## config.mk

```make
export PLATFORM = asap7
export DESIGN_NAME = count_source_flat
export DESIGN_NICKNAME = d
export VERILOG_FILES = /design/src/rtl/count_source_if.sv /design/src/rtl/count_source.sv /design/src/flat_wrapper.sv
export SDC_FILE = /design/constraint.sdc
export NUM_CORES = 1
export LEC_CHECK = 0
export BUFFER_PORTS_ARGS = -buffer_cell BUFx2_ASAP7_75t_R
export CAP_MARGIN = 25
export CORE_MARGIN = 1
export CORE_UTILIZATION = 59
export CORNER = BC
export DETAILED_ROUTE_END_ITERATION = 6
export PLACE_DENSITY = 0.87
export SETUP_SLACK_MARGIN = 2.0
export SYNTH_ARGS = -nofsm -noshare
export SYNTH_HDL_FRONTEND = slang
export SYNTH_SLANG_ARGS = --single-unit
```

## constraint.sdc

```tcl
# times in ps, capacitances in fF
create_clock -name clock1 -period 680 [get_ports clock1]
set_input_delay 136 -clock clock1 [delete_from_list [all_inputs] [get_ports clock1]]
set_output_delay 136 -clock clock1 [all_outputs]
set_load 5 [all_outputs]
```

## src/rtl/count_source_if.sv

```systemverilog
// count_source_if: stimulus-side control inputs and capture-side outputs of the count source
interface count_source_if;
  logic       start;
  logic [3:0] seed;
  logic [3:0] burst_len;
  logic       next;
  logic       dir;
  logic [3:0] inc_step;
  logic [3:0] dec_step;
  logic [3:0] data_out;
  logic       enable;
  logic       busy;
  logic       done;
  modport master (
    output start, seed, burst_len, next, dir, inc_step, dec_step,
    input  data_out, enable, busy, done
  );
  modport slave (
    input  start, seed, burst_len, next, dir, inc_step, dec_step,
    output data_out, enable, busy, done
  );
endinterface

```

## src/rtl/count_source.sv

```systemverilog
// count_source: bounded burst of up/down stepped 4-bit values, one per synchronized next edge
module count_source #(
  parameter bit WRAP        = 1'b1,
  parameter int SYNC_STAGES = 2
) (
  input logic          clock1,
  input logic          rst,
  count_source_if.slave bus
);
  typedef enum logic [1:0] {IDLE, ARMED, DONE} state_t;
  state_t                 state_q;
  logic [SYNC_STAGES-1:0] sync_q;
  logic                   hist_q;
  logic [3:0]             acc_q;
  logic [3:0]             dout_q;
  logic [4:0]             cnt_q;
  logic                   en_q;
  logic                   busy_q;
  logic                   done_q;
  logic                   edge_d;
  logic [4:0]             sum_d;
  logic [4:0]             diff_d;
  logic [3:0]             step_d;
  // next is asynchronous: resynchronize it, then keep one history flop for rise detection
  always_ff @(posedge clock1)
    if (rst) begin
      sync_q <= '0;
      hist_q <= 1'b0;
    end else begin
      sync_q <= {sync_q[SYNC_STAGES-2:0], bus.next};
      hist_q <= sync_q[SYNC_STAGES-1];
    end
  // next accumulator value; the fifth bit is the carry/borrow that selects wrap or clamp
  always_comb begin
    edge_d = sync_q[SYNC_STAGES-1] & ~hist_q;
    sum_d  = {1'b0, acc_q} + {1'b0, bus.inc_step};
    diff_d = {1'b0, acc_q} - {1'b0, bus.dec_step};
    step_d = bus.dir ? (diff_d[4] ? (WRAP ? diff_d[3:0] : 4'd0) : diff_d[3:0])
                     : (sum_d[4]  ? (WRAP ? sum_d[3:0]  : 4'd15) : sum_d[3:0]);
  end
  // burst control; data_out is a separate register so loading a seed never disturbs it
  always_ff @(posedge clock1)
    if (rst) begin
      state_q <= IDLE;
      acc_q   <= 4'd0;
      dout_q  <= 4'd0;
      cnt_q   <= 5'd0;
      en_q    <= 1'b0;
      busy_q  <= 1'b0;
      done_q  <= 1'b0;
    end else begin
      en_q   <= 1'b0;
      done_q <= 1'b0;
      case (state_q)
        IDLE:
          if (bus.start) begin
            acc_q   <= bus.seed;
            cnt_q   <= (bus.burst_len == 4'd0) ? 5'd16 : {1'b0, bus.burst_len};
            busy_q  <= 1'b1;
            state_q <= ARMED;
          end
        ARMED:
          if (edge_d) begin
            acc_q  <= step_d;
            dout_q <= step_d;
            en_q   <= 1'b1;
            cnt_q  <= cnt_q - 5'd1;
            if (cnt_q == 5'd1) state_q <= DONE;
          end
        DONE: begin
          busy_q  <= 1'b0;
          done_q  <= 1'b1;
          state_q <= IDLE;
        end
        default: state_q <= IDLE;
      endcase
    end
  assign bus.data_out = dout_q;
  assign bus.enable   = en_q;
  assign bus.busy     = busy_q;
  assign bus.done     = done_q;
endmodule

```

## src/flat_wrapper.sv

```systemverilog
// flat-port wrapper written by rule: the top's interface ports become plain ports
module count_source_flat 
#(
  parameter bit WRAP        = 1'b1,
  parameter int SYNC_STAGES = 2
)
  (clock1, rst, bus_start, bus_seed, bus_burst_len, bus_next, bus_dir, bus_inc_step, bus_dec_step, bus_data_out, bus_enable, bus_busy, bus_done);
  count_source_if bus_i ();
  input logic clock1;
  input logic rst;
  input wire logic [$bits(bus_i.start)-1:0] bus_start;
  input wire logic [$bits(bus_i.seed)-1:0] bus_seed;
  input wire logic [$bits(bus_i.burst_len)-1:0] bus_burst_len;
  input wire logic [$bits(bus_i.next)-1:0] bus_next;
  input wire logic [$bits(bus_i.dir)-1:0] bus_dir;
  input wire logic [$bits(bus_i.inc_step)-1:0] bus_inc_step;
  input wire logic [$bits(bus_i.dec_step)-1:0] bus_dec_step;
  output wire logic [$bits(bus_i.data_out)-1:0] bus_data_out;
  output wire logic [$bits(bus_i.enable)-1:0] bus_enable;
  output wire logic [$bits(bus_i.busy)-1:0] bus_busy;
  output wire logic [$bits(bus_i.done)-1:0] bus_done;
  assign bus_i.start = bus_start;
  assign bus_i.seed = bus_seed;
  assign bus_i.burst_len = bus_burst_len;
  assign bus_i.next = bus_next;
  assign bus_i.dir = bus_dir;
  assign bus_i.inc_step = bus_inc_step;
  assign bus_i.dec_step = bus_dec_step;
  assign bus_data_out = bus_i.data_out;
  assign bus_enable = bus_i.enable;
  assign bus_busy = bus_i.busy;
  assign bus_done = bus_i.done;
  count_source #(.WRAP(WRAP), .SYNC_STAGES(SYNC_STAGES)) u_core (.clock1(clock1), .rst(rst), .bus(bus_i));
endmodule
```

# Word-level counts from Yosys, hierarchy flattened
# Cells that the tools add are included.
# Widths: inputs -> output; s select.
[op_classes] bitwise=3 n_addsub=3 eq_ne=6 reduce_logical=9 muxes=16
[op_table] op="$mux 5" count=3
[op_table] op="$mux 4" count=3
[op_table] op="$pmux 5 s2" count=1
[op_table] op="$pmux 4 s2" count=1
[op_table] op="$mux 2" count=3
[op_table] op="$reduce_and 3->1" count=2
[op_table] op="$eq 5x1->1 const B" count=1
[op_table] op="$sub 5x1->5 const B" count=1
[op_table] op="$add 4x4->4" count=1
[op_table] op="$logic_not 4->1" count=1
[op_table] op="$ne 2x1->1 const B" count=2
[op_table] op="$pmux 2 s2" count=1
[op_table] op="$reduce_and 2->1" count=2
[op_table] op="$reduce_bool 2->1" count=2
[op_table] op="$sub 4x4->4" count=1
[op_table] op="$mux 1" count=3
[op_table] op="$eq 2x1->1 const B" count=1
[op_table] op="$eq 2x2->1 const B" count=1
[op_table] op="$logic_not 2->1" count=1
[op_table] op="$ne 2x2->1 const B" count=1
[op_table] op="$not 1->1" count=2
[op_table] op="$pmux 1 s2" count=1
[op_table] op="$reduce_or 2->1" count=1
[op_table] op="$and 1x1->1" count=1
[word_totals] wordCells=46 out_inout_bits=7 reg_bits=21 input_bits=21

# Depth between registers and ports, before layout
# Gate-level depths: netlist of the first run.
[depth] ltp_word=4 depth_mapped=11 depth_no_buf=10

# Least setup slack after synthesis of the first run
# OpenSTA, ideal clock, no wires.
[synth_timing] kind="in2reg" start="input port bus_dir" end="register u_core.acc_q[3]" path_slack_ps=320.8 t_arrival_ps=345.2 stages=11 required_time_ps=666.0 path_buffers=1 setup_time_ps=14.0 path_cell_list="BUFx3 INVx1 AO21x1 AND2x2 FAx1 FAx1 XNOR2x2 OA21x2 AO33x2 AO221x1 AOI21x1"
[synth_via] elab_chain_cells=3
[synth_lines] element="start: declaration" line_no="flat_wrapper.sv:15" text="input wire logic [$bits(bus_i.dir)-1:0] bus_dir;"
[synth_lines] element="$mux 4" line_no="count_source.sv:38" text="step_d = bus.dir ? (diff_d[4] ? (WRAP ? diff_d[3:0] : 4'd0) : diff_d[3:0])"
[synth_lines] element="$mux 4" line_no="count_source.sv:63" text="if (edge_d) begin"
[synth_lines] element="$pmux 4 s2" line_no="count_source.sv:54" text="case (state_q)"
[synth_lines] element="end signal: assignment" line_no="count_source.sv:57" text="acc_q <= bus.seed;"
[synth_lines] element="end signal: assignment" line_no="count_source.sv:64" text="acc_q <= step_d;"
[synth_lines] element="end: declaration" line_no="count_source.sv:14" text="logic [3:0] acc_q;"
# No other way between the ends. The select of a mux whose other input is x is not followed.
# A chain may end at the register's enable or synchronous reset.

# Worst setup path after layout of the first run
# Ends and elaborated chain as after synthesis.

==> out/qor.yml, run 1 <==
postCtsSetupBuffers: 0
max_stage_delay_ps: 32
slew_viol_final: 0
synthXorXnorAreaFrac_pct: 2.721
cts_buffer_depth: 2
cp_slowest_cell: "AO33x2"
ant_nets: 0
boundaryPins: 28
clk_latency_ps: 34
finalSetupViolCount: 0
io_buffer_count: 27
row_count: 19
power_density_nw_per_um2: 5434
synth-simple-area-share_pct: 21.85
outcome: "completed"
end_kind: "flop"
routed_wl_um: 314
initial_core_util_pct: 63.84
cp-startpoint: "bus_dir"
cts_buffers: 3
routed-wl-m3_um: 144
cap_violations: 0
preCtsSetupSlack_ps: 306.0
synth_cell_types: 33
grt_pass1_vias: 1298
cpMostUsedCell: "FAx1"
final_nets: 189
synth_flop_cell: "DFFHQNx1"
cts.sinks: 21
fin_crit_sh_pct: 49.81
vias: 1307
core_area_um2: 27.70
timing.hold.ws_ps: 33.20
drt_pass1_iterations: 4
yosys.area.top_type: "DFFHQNx1"
netlist_area_um2: 17.69
fin_setup_tns_ps: 0
overflow: 0
synth-seq-cells: 21
critPathRequiredTime_ps: 703
yosysSeqAreaShare_pct: 34.62
drt_iter0_drc: 34
clock_skew_ps: 2.973
path_buf_inv: 2
critPathLaunchType: "input port"
synth_compound_area_share_pct: 29.10
m2_length_um: 116
syn_inst: 140
drive_above_1_share_pct: 39.39
setup_ws_ps: 341.3
synth_fa_ha_area_share_pct: 2.308
path_class: "in -> reg"
fill_cells: 136
synthMostInstantiatedCell: "INVx1"
wl_per_cell_um: 1.547
die_area_um2: 55.86
crit_path_max_fanout: 9
via_per_inst: 6.438
grt_pass1_wl_um: 538
cts_tree: "built"
place.gp.congestion: 0.5146
fin_util_pct: 74.05
wl_m4_um: 33
rsz0062_at_grt: "no"
fmax_mhz: 2953
yosysWarningCount: 1
die_x_um: 7.474
tightest_slew_ps: 65.38
grt_max_degree: 12
path_delay_family: "compound AO/OA/AOI/OAI gates"
syn_to_final_growth_pct: 15.99
hold_viol: 0
path_cells: "BUFx2 > INVx1 > AO21x1 > AND2x2 > FAx1 > FAx1 > XNOR2x2 > OA21x2 > AO33x2 > AO221x1 > AOI21x1"
htree_levels: 1
cts_hold_buf: 0
synth_nets: 163
globalRouteTotalUtil_pct: 7.054
die_height_um: 7.474
peakVddDrop_mv: 2.202
diodes: 0
clk_pin_slew_ps: 27
cts_resized: 0
min_path_type: "reg -> reg"
avgSynthCellArea_um2: 0.1263
period_needed_ps: 338.7
synth_top_area_share_pct: 34.62
drc_errors: 0
cts-root-buf: "BUFx2"
cp_data_arrival_time_ps: 362
slew_headroom_pct: 79.57
r2r-start: "u_core.acc_q[0]"
synthTopCellsByArea: "DFFHQNx1 35%, AO21x1 6.4%, OA21x2 6.3%, INVx1 5.9%, AND2x2 4.0%"
leakage_uw: 0.01169
finalPower_uw: 111.5
hpwl_um: 250.7
synth_comb_area_leader: "compound AO/OA/AOI/OAI gates"
worstHoldStart: "u_core.sync_q[0]"
synth-async-reset-ratio_pct: 0
synth_common_cells: "24 x INVx1, 21 x DFFHQNx1, 13 x AO21x1, 11 x OA21x2, 8 x AND2x2"
==> cells in the final DEF (no fill, tap or decap), drive strengths merged, types with 3 or more instances in the layout <==
cell type,count
OR3,4
OA211,4
NAND2,7
AND3,6
OR5,3
AND2,10
DFFHQN,21
NOR2,5
INV,25
OA21,11
AO21,13
AOI21,6
BUF,31
==> path summary, 6_finish.rpt <==
| path | end | slack, ps | cells after the start |
|---|---|---|---|
| setup / recovery | u_core.acc_q[3] | 341 | 11 |
| hold / removal | u_core.sync_q[1] | 33 | 1 |
| setup reg to reg | u_core.acc_q[3] | 451 | 8 |
| hold reg to reg | u_core.sync_q[1] | 33 | 1 |
==> per-stage QoR <==
step           instances  area [µm²]
2_1_floorplan        140       17.69
3_3_place_gp         199       20.22
3_5_place_dp         199       20.22
4_1_cts              203       20.51
5_1_grt              203       20.51
6_report             203       20.51
==> cell families (layout without fill, tap and decap cells) <==
group / Yosys count / in the layout
DFF: 21 / 21
AOI/OAI and AO/OA: 44 / 44
and+or+nand+nor: 39 / 39
adders and majority gates: 2 / 2
buffers and inverters: 31 / 56
xor gates and xnor gates: 3 / 3
==> final cells by class <==
type | count | area (µm²) | share of cell area [%]
Tap cell | 38 | 1.108 | 5.402
Sequential cell | 21 | 6.124 | 29.85
Clock buffer | 4 | 0.2916 | 1.421
Timing Repair Buffer | 27 | 1.968 | 9.595
Multi-Input combinational cell | 88 | 9.900 | 48.26
Inverter | 25 | 1.123 | 5.473
==> power breakdown <==
part,switching [µW],internal [µW]
clock,14.1,7.90
sequential,4.05,50.6
combinational,17.3,17.5
total,35.4,76.0
==> routing by layer <==
| metal | vias up | part of all wire (%) | track usage (%) |
|---|---|---|---|
| M3 | 102 | 46 | 13.62 |
| M4 | 19 | 11 | 2.101 |
| M5 | 0 | 6.4 | 3.104 |
| M7 | - | 0 | 0 |
| M1 | 523 | - | - |
| M6 | 0 | 0 | 0 |
| M2 | 663 | 37 | 15.64 |
==> state kept, by name (all words and copies together) (netlist names) <==
signal and flops:
u_core.cnt_q 5, u_core.bus.done 1, u_core.hist_q 1, u_core.bus.busy 1
u_core.bus.data_out 4, u_core.sync_q 2, u_core.acc_q 4, u_core.state_q 2
u_core.bus.enable 1
Note: power is estimated with default switching activity, not from simulation.
==> run 2, diff against run 1 <==
--- a/config.mk
+++ b/config.mk
@@ -8,10 +8,10 @@
 export BUFFER_PORTS_ARGS = -buffer_cell BUFx2_ASAP7_75t_R
 export CAP_MARGIN = 25
 export CORE_MARGIN = 1
-export CORE_UTILIZATION = 59
+export CORE_UTILIZATION = 55
 export CORNER = BC
 export DETAILED_ROUTE_END_ITERATION = 6
-export PLACE_DENSITY = 0.87
+export PLACE_DENSITY = 0.82
 export SETUP_SLACK_MARGIN = 2.0
 export SYNTH_ARGS = -nofsm -noshare
 export SYNTH_HDL_FRONTEND = slang
==> constraint.sdc (replaced) <==
# times in ps, capacitances in fF
create_clock -name clock1 -period 330 [get_ports clock1]
set_input_delay 66 -clock clock1 [delete_from_list [all_inputs] [get_ports clock1]]
set_output_delay 66 -clock clock1 [all_outputs]
set_load 5 [all_outputs]
==> run 2 against run 1 <==
Against the previous run:
- register-to-register slack got worse by 350 ps
- cell count rose by 0.99%
- sequential power rose by 110%
- die area rose by 5.3%
- clock power rose to 2.9 times the previous value
- sequential cell count did not move
- wire length rose by 1.9%
- total power rose by 120%
==> out/qor.yml, run 2 (same netlist as run 1, synthesis figures left out) <==
routed-wl-m3_um: 153  # was 144 µm
cts_hold_buf: 0  # unchanged
cp_slowest_cell: "AO33x2"  # unchanged
rsz0062_at_grt: "no"  # unchanged
die_area_um2: 58.83  # was 55.86 µm²
drc_errors: 0  # unchanged
slew_viol_final: 0  # unchanged
cts.sinks: 21  # unchanged
place_area_um2: 20.28  # was 20.22 µm²
largest_reg_flops: 5  # unchanged
postCtsSetupBuffers: 0  # unchanged
max_stage_delay_ps: 32  # about the same
vias: 1288  # was 1,307
wl_per_cell_um: 1.561  # was 1.547 µm
hpwl_um: 247.4  # was 250.7 µm
crit_path_max_fanout: 9  # unchanged
ant_nets: 0  # unchanged
cts_resized: 0  # unchanged
cap_violations: 0  # unchanged
end_kind: "flop"  # unchanged
path_class: "in -> reg"  # unchanged
drt_pass1_iterations: 2  # was 4
overflow: 0  # unchanged
clkPwrFrac_pct: 25.7  # was 19.7%
power_density_nw_per_um2: 11960  # was 5434 nW/µm²
cts_buffer_depth: 2  # unchanged
htree_levels: 1  # unchanged
crit_cells: 11  # unchanged
most-common-layout-cells: "30 x BUFx2, 24 x INVx1, 21 x DFFHQNx1"  # was 31 x BUFx2, 24 x INVx1, 21 x DFFHQNx1
critPathRequiredTime_ps: 354  # was 703 ps
leakage_uw: 0.01188  # was 0.01169 µW
outcome: "completed"  # unchanged
final_area_um2: 20.73  # was 20.51 µm²
hold_depth: 1  # unchanged
place.gp.congestion: 0.5176  # was 0.5146
grt_pass1_wl_um: 556  # was 538 µm
finalPower_uw: 248.0  # was 111.5 µW
regMostFlops: "u_core.cnt_q"  # unchanged
seq_power_share_pct: 45.5  # was 49.0%
clock_skew_ps: 3.431  # was 2.973 ps
row_count: 20  # was 19
die_height_um: 7.670  # was 7.474 µm
initial_core_util_pct: 58.32  # was 63.84%
grt_pass1_vias: 1344  # was 1,298
power_frac_comb_pct: 28.9  # was 31.2%
syn_to_final_growth_pct: 17.23  # was 15.99%
slew_headroom_pct: 78.82  # was 79.57%
grt_max_degree: 13  # was 12
routed_wl_um: 320  # was 314 µm
drive_above_1_share_pct: 39.39  # unchanged
path_buf_inv: 2  # unchanged
wl_m4_um: 36  # was 33 µm
core_area_um2: 30.33  # was 27.70 µm²
tightest_slew_ps: 67.77  # was 65.38 ps
die_x_um: 7.670  # was 7.474 µm
clk_pin_slew_ps: 26  # was 27 ps
power_switching_uw: 74.64  # was 35.42 µW
mostFrequentLayoutCell: "BUFx2"  # unchanged
fmax_mhz: 3724
via_per_inst: 6.283  # was 6.438
cp_data_arrival_time_ps: 293  # was 362 ps
p_int_uw: 173.4  # was 76.05 µW
critPathLaunchType: "input port"  # unchanged
switching_share_pct: 30.09  # was 31.77%
path_cells: "BUFx2 > INVx1 > AO21x1 > AND2x2 > FAx1 > FAx1 > XNOR2x2 > OA21x2 > AO33x2 > AO221x1 > AOI21x1"  # unchanged
cts_buffers: 3  # unchanged
m2_length_um: 114  # was 116 µm
period_needed_ps: 268.5
finalSetupViolCount: 0  # unchanged
diodes: 0  # unchanged
reg2reg_depth: 8  # unchanged
io_buffer_count: 27  # unchanged
drt_iter0_drc: 18  # was 34
cts-root-buf: "BUFx2"  # unchanged
boundaryPins: 28  # unchanged
final_nets: 189  # unchanged
path_delay_family: "compound AO/OA/AOI/OAI gates"  # unchanged
cts_tree: "built"  # unchanged
peakVddDrop_mv: 7.127  # was 2.202 mV
hold_viol: 0  # unchanged
clk_latency_ps: 35  # was 34 ps
cpMostUsedCell: "FAx1"  # unchanged
fin_setup_tns_ps: 0  # unchanged
min_path_type: "reg -> reg"  # unchanged
globalRouteTotalUtil_pct: 7.187  # was 7.054%
fin_crit_sh_pct: 81.37
==> run 2: cell types whose count changed in the layout (fill, tap and decap cells not counted) <==
cell / delta
BUFx12: +1
BUFx2: -1
==> run 2: path summary, 6_finish.rpt <==
check,startpoint,end,slack [ps]
setup / recovery,bus_dir,u_core.acc_q[3],61
hold / removal,u_core.sync_q[0],u_core.sync_q[1],36
setup reg to reg,u_core.acc_q[0],u_core.acc_q[3],99
hold reg to reg,u_core.sync_q[0],u_core.sync_q[1],36
==> run 2: area by class of cell <==
class	instances	area [µm²]
Sequential cell	21	6.124
Tap cell	40	1.166
Inverter	25	1.123
Fill cell	153	9.594
Timing Repair Buffer	27	1.968
Multi-Input combinational cell	88	9.900
Clock buffer	4	0.4520
==> run 2: worst reg2reg max path, stage delays in order, from the launching register on <==
cell and delay (ps):
DFFHQNx1 49, AND2x2 21, FAx1 21, FAx1 23
XNOR2x2 31, OA21x2 14, AO33x2 32, AO221x1 24
AOI21x1 9
==> run 2: power by group through the flow <==
stage | clock network (µW) | logic [µW] | registers (µW)
6_report | 63.7 | 71.6 | 113
2_1_floorplan | 0 | 63.1 | 113
3_5_place_dp | 0 | 71.0 | 116
5_1_grt | 66.8 | 74.5 | 113
3_3_place_gp | 0 | 70.1 | 116
4_1_cts | 64.1 | 71.4 | 113
==> run 2: through the flow <==
| step | hold slack [ps] | util, % | worst slack, ps | std cells |
|---|---|---|---|---|
| floorplan | 32.84 | - | 40.75 | 140 |
| global placement | 34.21 | 66.88 | 32.39 | 201 |
| detailed placement | 34.75 | 66.88 | 26.41 | 201 |
| CTS | 36.08 | 68.37 | 62.43 | 205 |
| global route | 37.84 | 68.37 | 56.22 | 205 |
| finish | 35.80 | 68.37 | 61.48 | 205 |
==> run 2: routing by layer <==
metal / GRT usage, % / part of all wire [%] / vias to the layer above
M1: - / - / 523
M2: 15.25 / 36 / 654
M3: 14.42 / 48 / 89
M4: 2.544 / 11 / 22
M5: 2.886 / 5.0 / 0
M6: 0 / 0 / 0
M7: 0 / 0 / -
==> run 3, diff against run 2 <==
--- a/config.mk
+++ b/config.mk
@@ -8,10 +8,10 @@
 export BUFFER_PORTS_ARGS = -buffer_cell BUFx2_ASAP7_75t_R
 export CAP_MARGIN = 25
 export CORE_MARGIN = 1
-export CORE_UTILIZATION = 55
+export CORE_UTILIZATION = 49
 export CORNER = BC
 export DETAILED_ROUTE_END_ITERATION = 6
-export PLACE_DENSITY = 0.82
+export PLACE_DENSITY = 0.77
 export SETUP_SLACK_MARGIN = 2.0
 export SYNTH_ARGS = -nofsm -noshare
 export SYNTH_HDL_FRONTEND = slang
==> constraint.sdc (replaced) <==
# times in ps, capacitances in fF
create_clock -name clock1 -period 240 [get_ports clock1]
set_input_delay 48 -clock clock1 [delete_from_list [all_inputs] [get_ports clock1]]
set_output_delay 48 -clock clock1 [all_outputs]
set_load 5 [all_outputs]
==> run 3 against run 2 <==
Against the previous run:
- sequential cell count is the same
- highest routed layer unchanged
- critical path type unchanged
- via count up 1.9%
- sequential power up 37%
- sequential share of layout area fell by 0.47 points
- critical endpoint unchanged
- global-route usage down 0.73 points
- largest power group unchanged
- cell count up 2.9%
==> out/qor.yml, run 3 (same netlist as run 1, synthesis figures left out) <==
path_class: "in -> reg"  # unchanged
diodes: 0  # unchanged
clk_latency_ps: 34  # was 35 ps
cts_tree: "built"  # unchanged
hold_viol: 0  # unchanged
leakage_uw: 0.01208  # was 0.01188 µW
cts.sinks: 21  # unchanged
vias: 1313  # was 1,288
power_density_nw_per_um2: 15140  # was 11,960 nW/µm²
place_area_um2: 20.76  # was 20.28 µm²
fin_util_pct: 62.55  # was 68.37%
slew_viol_final: 0  # unchanged
cts_buffer_depth: 2  # unchanged
crit_path_max_fanout: 6  # was 9
drt_pass1_iterations: 2  # unchanged
end_kind: "flop"  # unchanged
grt_max_degree: 12  # was 13
fin_crit_sh_pct: 97.25
slew_headroom_pct: 79.22  # was 78.82%
regMostFlops: "u_core.cnt_q"  # unchanged
min_path_type: "in -> reg"  # was reg -> reg
ant_nets: 0  # unchanged
core_area_um2: 33.68  # was 30.33 µm²
final_nets: 193  # was 189
routed_wl_um: 320  # unchanged
syn_to_final_growth_pct: 19.12  # was 17.23%
final_area_um2: 21.07  # was 20.73 µm²
finalSetupViolCount: 0  # unchanged
wl_m4_um: 21  # was 36 µm
rsz0062_at_grt: "no"  # unchanged
die_x_um: 8.007  # was 7.670 µm
overflow: 0  # unchanged
drive_above_1_share_pct: 41.42  # was 39.39%
period_needed_ps: 233.4
m2_length_um: 131  # was 114 µm
hpwl_um: 257.4  # was 247.4 µm
critPathLaunchType: "input port"  # unchanged
mostFrequentLayoutCell: "BUFx2"  # unchanged
cp_data_arrival_time_ps: 257  # was 293 ps
die_area_um2: 64.11  # was 58.83 µm²
boundaryPins: 28  # unchanged
clk_pin_slew_ps: 27  # was 26 ps
drt_iter0_drc: 16  # was 18
critPathRequiredTime_ps: 264  # was 354 ps
initial_core_util_pct: 52.51  # was 58.32%
routed-wl-m3_um: 144  # was 153 µm
setup_ws_ps: 6.594  # was 61.48 ps
fin_setup_tns_ps: 0  # unchanged
tightest_slew_ps: 66.51  # was 67.77 ps
globalRouteTotalUtil_pct: 6.454  # was 7.187%
cts_buffers: 3  # unchanged
place.gp.congestion: 0.5239  # was 0.5176
cts_hold_buf: 0  # unchanged
grt_pass1_vias: 1354  # was 1,344
largest_reg_flops: 5  # unchanged
fmax_mhz: 4284
via_per_inst: 6.223  # was 6.283
drc_errors: 0  # unchanged
htree_levels: 1  # unchanged
clock_skew_ps: 2.176  # was 3.431 ps
peakVddDrop_mv: 4.042  # was 7.127 mV
outcome: "completed"  # unchanged
wl_per_cell_um: 1.517  # was 1.561 µm
most-common-layout-cells: "30 x BUFx2, 23 x INVx1, 21 x DFFHQNx1"  # was 30 x BUFx2, 24 x INVx1, 21 x DFFHQNx1
row_count: 21  # was 20
cap_violations: 0  # unchanged
cts-root-buf: "BUFx2"  # unchanged
grt_pass1_wl_um: 553  # was 556 µm
preCtsSetupSlack_ps: -32.97  # was 26.41 ps
die_height_um: 8.007  # was 7.670 µm
io_buffer_count: 27  # unchanged
## run 3: cell count changes in the layout (fill, tap and decap cells not counted)
| cell | previous run | this run |
|---|---|---|
| BUFx3 | 0 | 5 |
| AND2x2 | 8 | 7 |
| AND2x4 | 2 | 3 |
| BUFx12 | 1 | 0 |
| INVx1 | 24 | 23 |
| INVx2 | 0 | 1 |
## run 3: worst paths after layout
path / start / end / slack, ps / depth (start not counted)
setup / recovery: bus_inc_step[0] / u_core.acc_q[3] / 7 / 10
hold / removal: bus_next / u_core.sync_q[0] / 22 / 2
setup reg to reg: u_core.acc_q[0] / u_core.acc_q[3] / 15 / 8
hold reg to reg: u_core.sync_q[0] / u_core.sync_q[1] / 33 / 1
## run 3: metrics by stage
| step | hold slack (ps) | cells | power (µW) |
|---|---|---|---|
| floorplan | 32.84 | 140 | 243.3 |
| global placement | 33.25 | 207 | 258.9 |
| detailed placement | 33.74 | 207 | 260.4 |
| CTS | 22.15 | 211 | 319.2 |
| global route | 21.17 | 211 | 327.1 |
| finish | 22.10 | 211 | 319.1 |
## run 3: repair_timing
item,CTS,global route
resized for setup,0,1
setup buffers,0,0
setup endpoints to repair,0,1
## run 3: where the power goes
part / internal [µW] / switching, µW
clock: 22.4 / 40.8
sequential: 143 / 11.4
combinational: 51.8 / 49.2
total: 218 / 101
## run 3: per-layer routing
metal / share of wire (%) / global-route usage, % / vias up
M2: 41 / 14.67 / 691
M7: 0 / 0 / -
M3: 45 / 11.74 / 70
M4: 6.6 / 2.011 / 21
M1: - / - / 531
M5: 6.9 / 3.357 / 0
M6: 0 / 0 / 0
## run 3: worst max-delay path: stages
cell and delay [ps]:
BUFx2 17, XOR2x2 27, AO21x1 17, FAx1 20, FAx1 22, XNOR2x2 30
OA21x2 13, AO33x2 30, AO221x1 23, AOI21x1 9
## run 3: area by class of cell
class	instances	area, µm²
clock buffer	4	0.2916
inverter	25	1.137
fill	182	12.61
sequential	21	6.124
timing repair buffer	31	2.333
tap	42	1.225
multi-input combinational	88	9.958
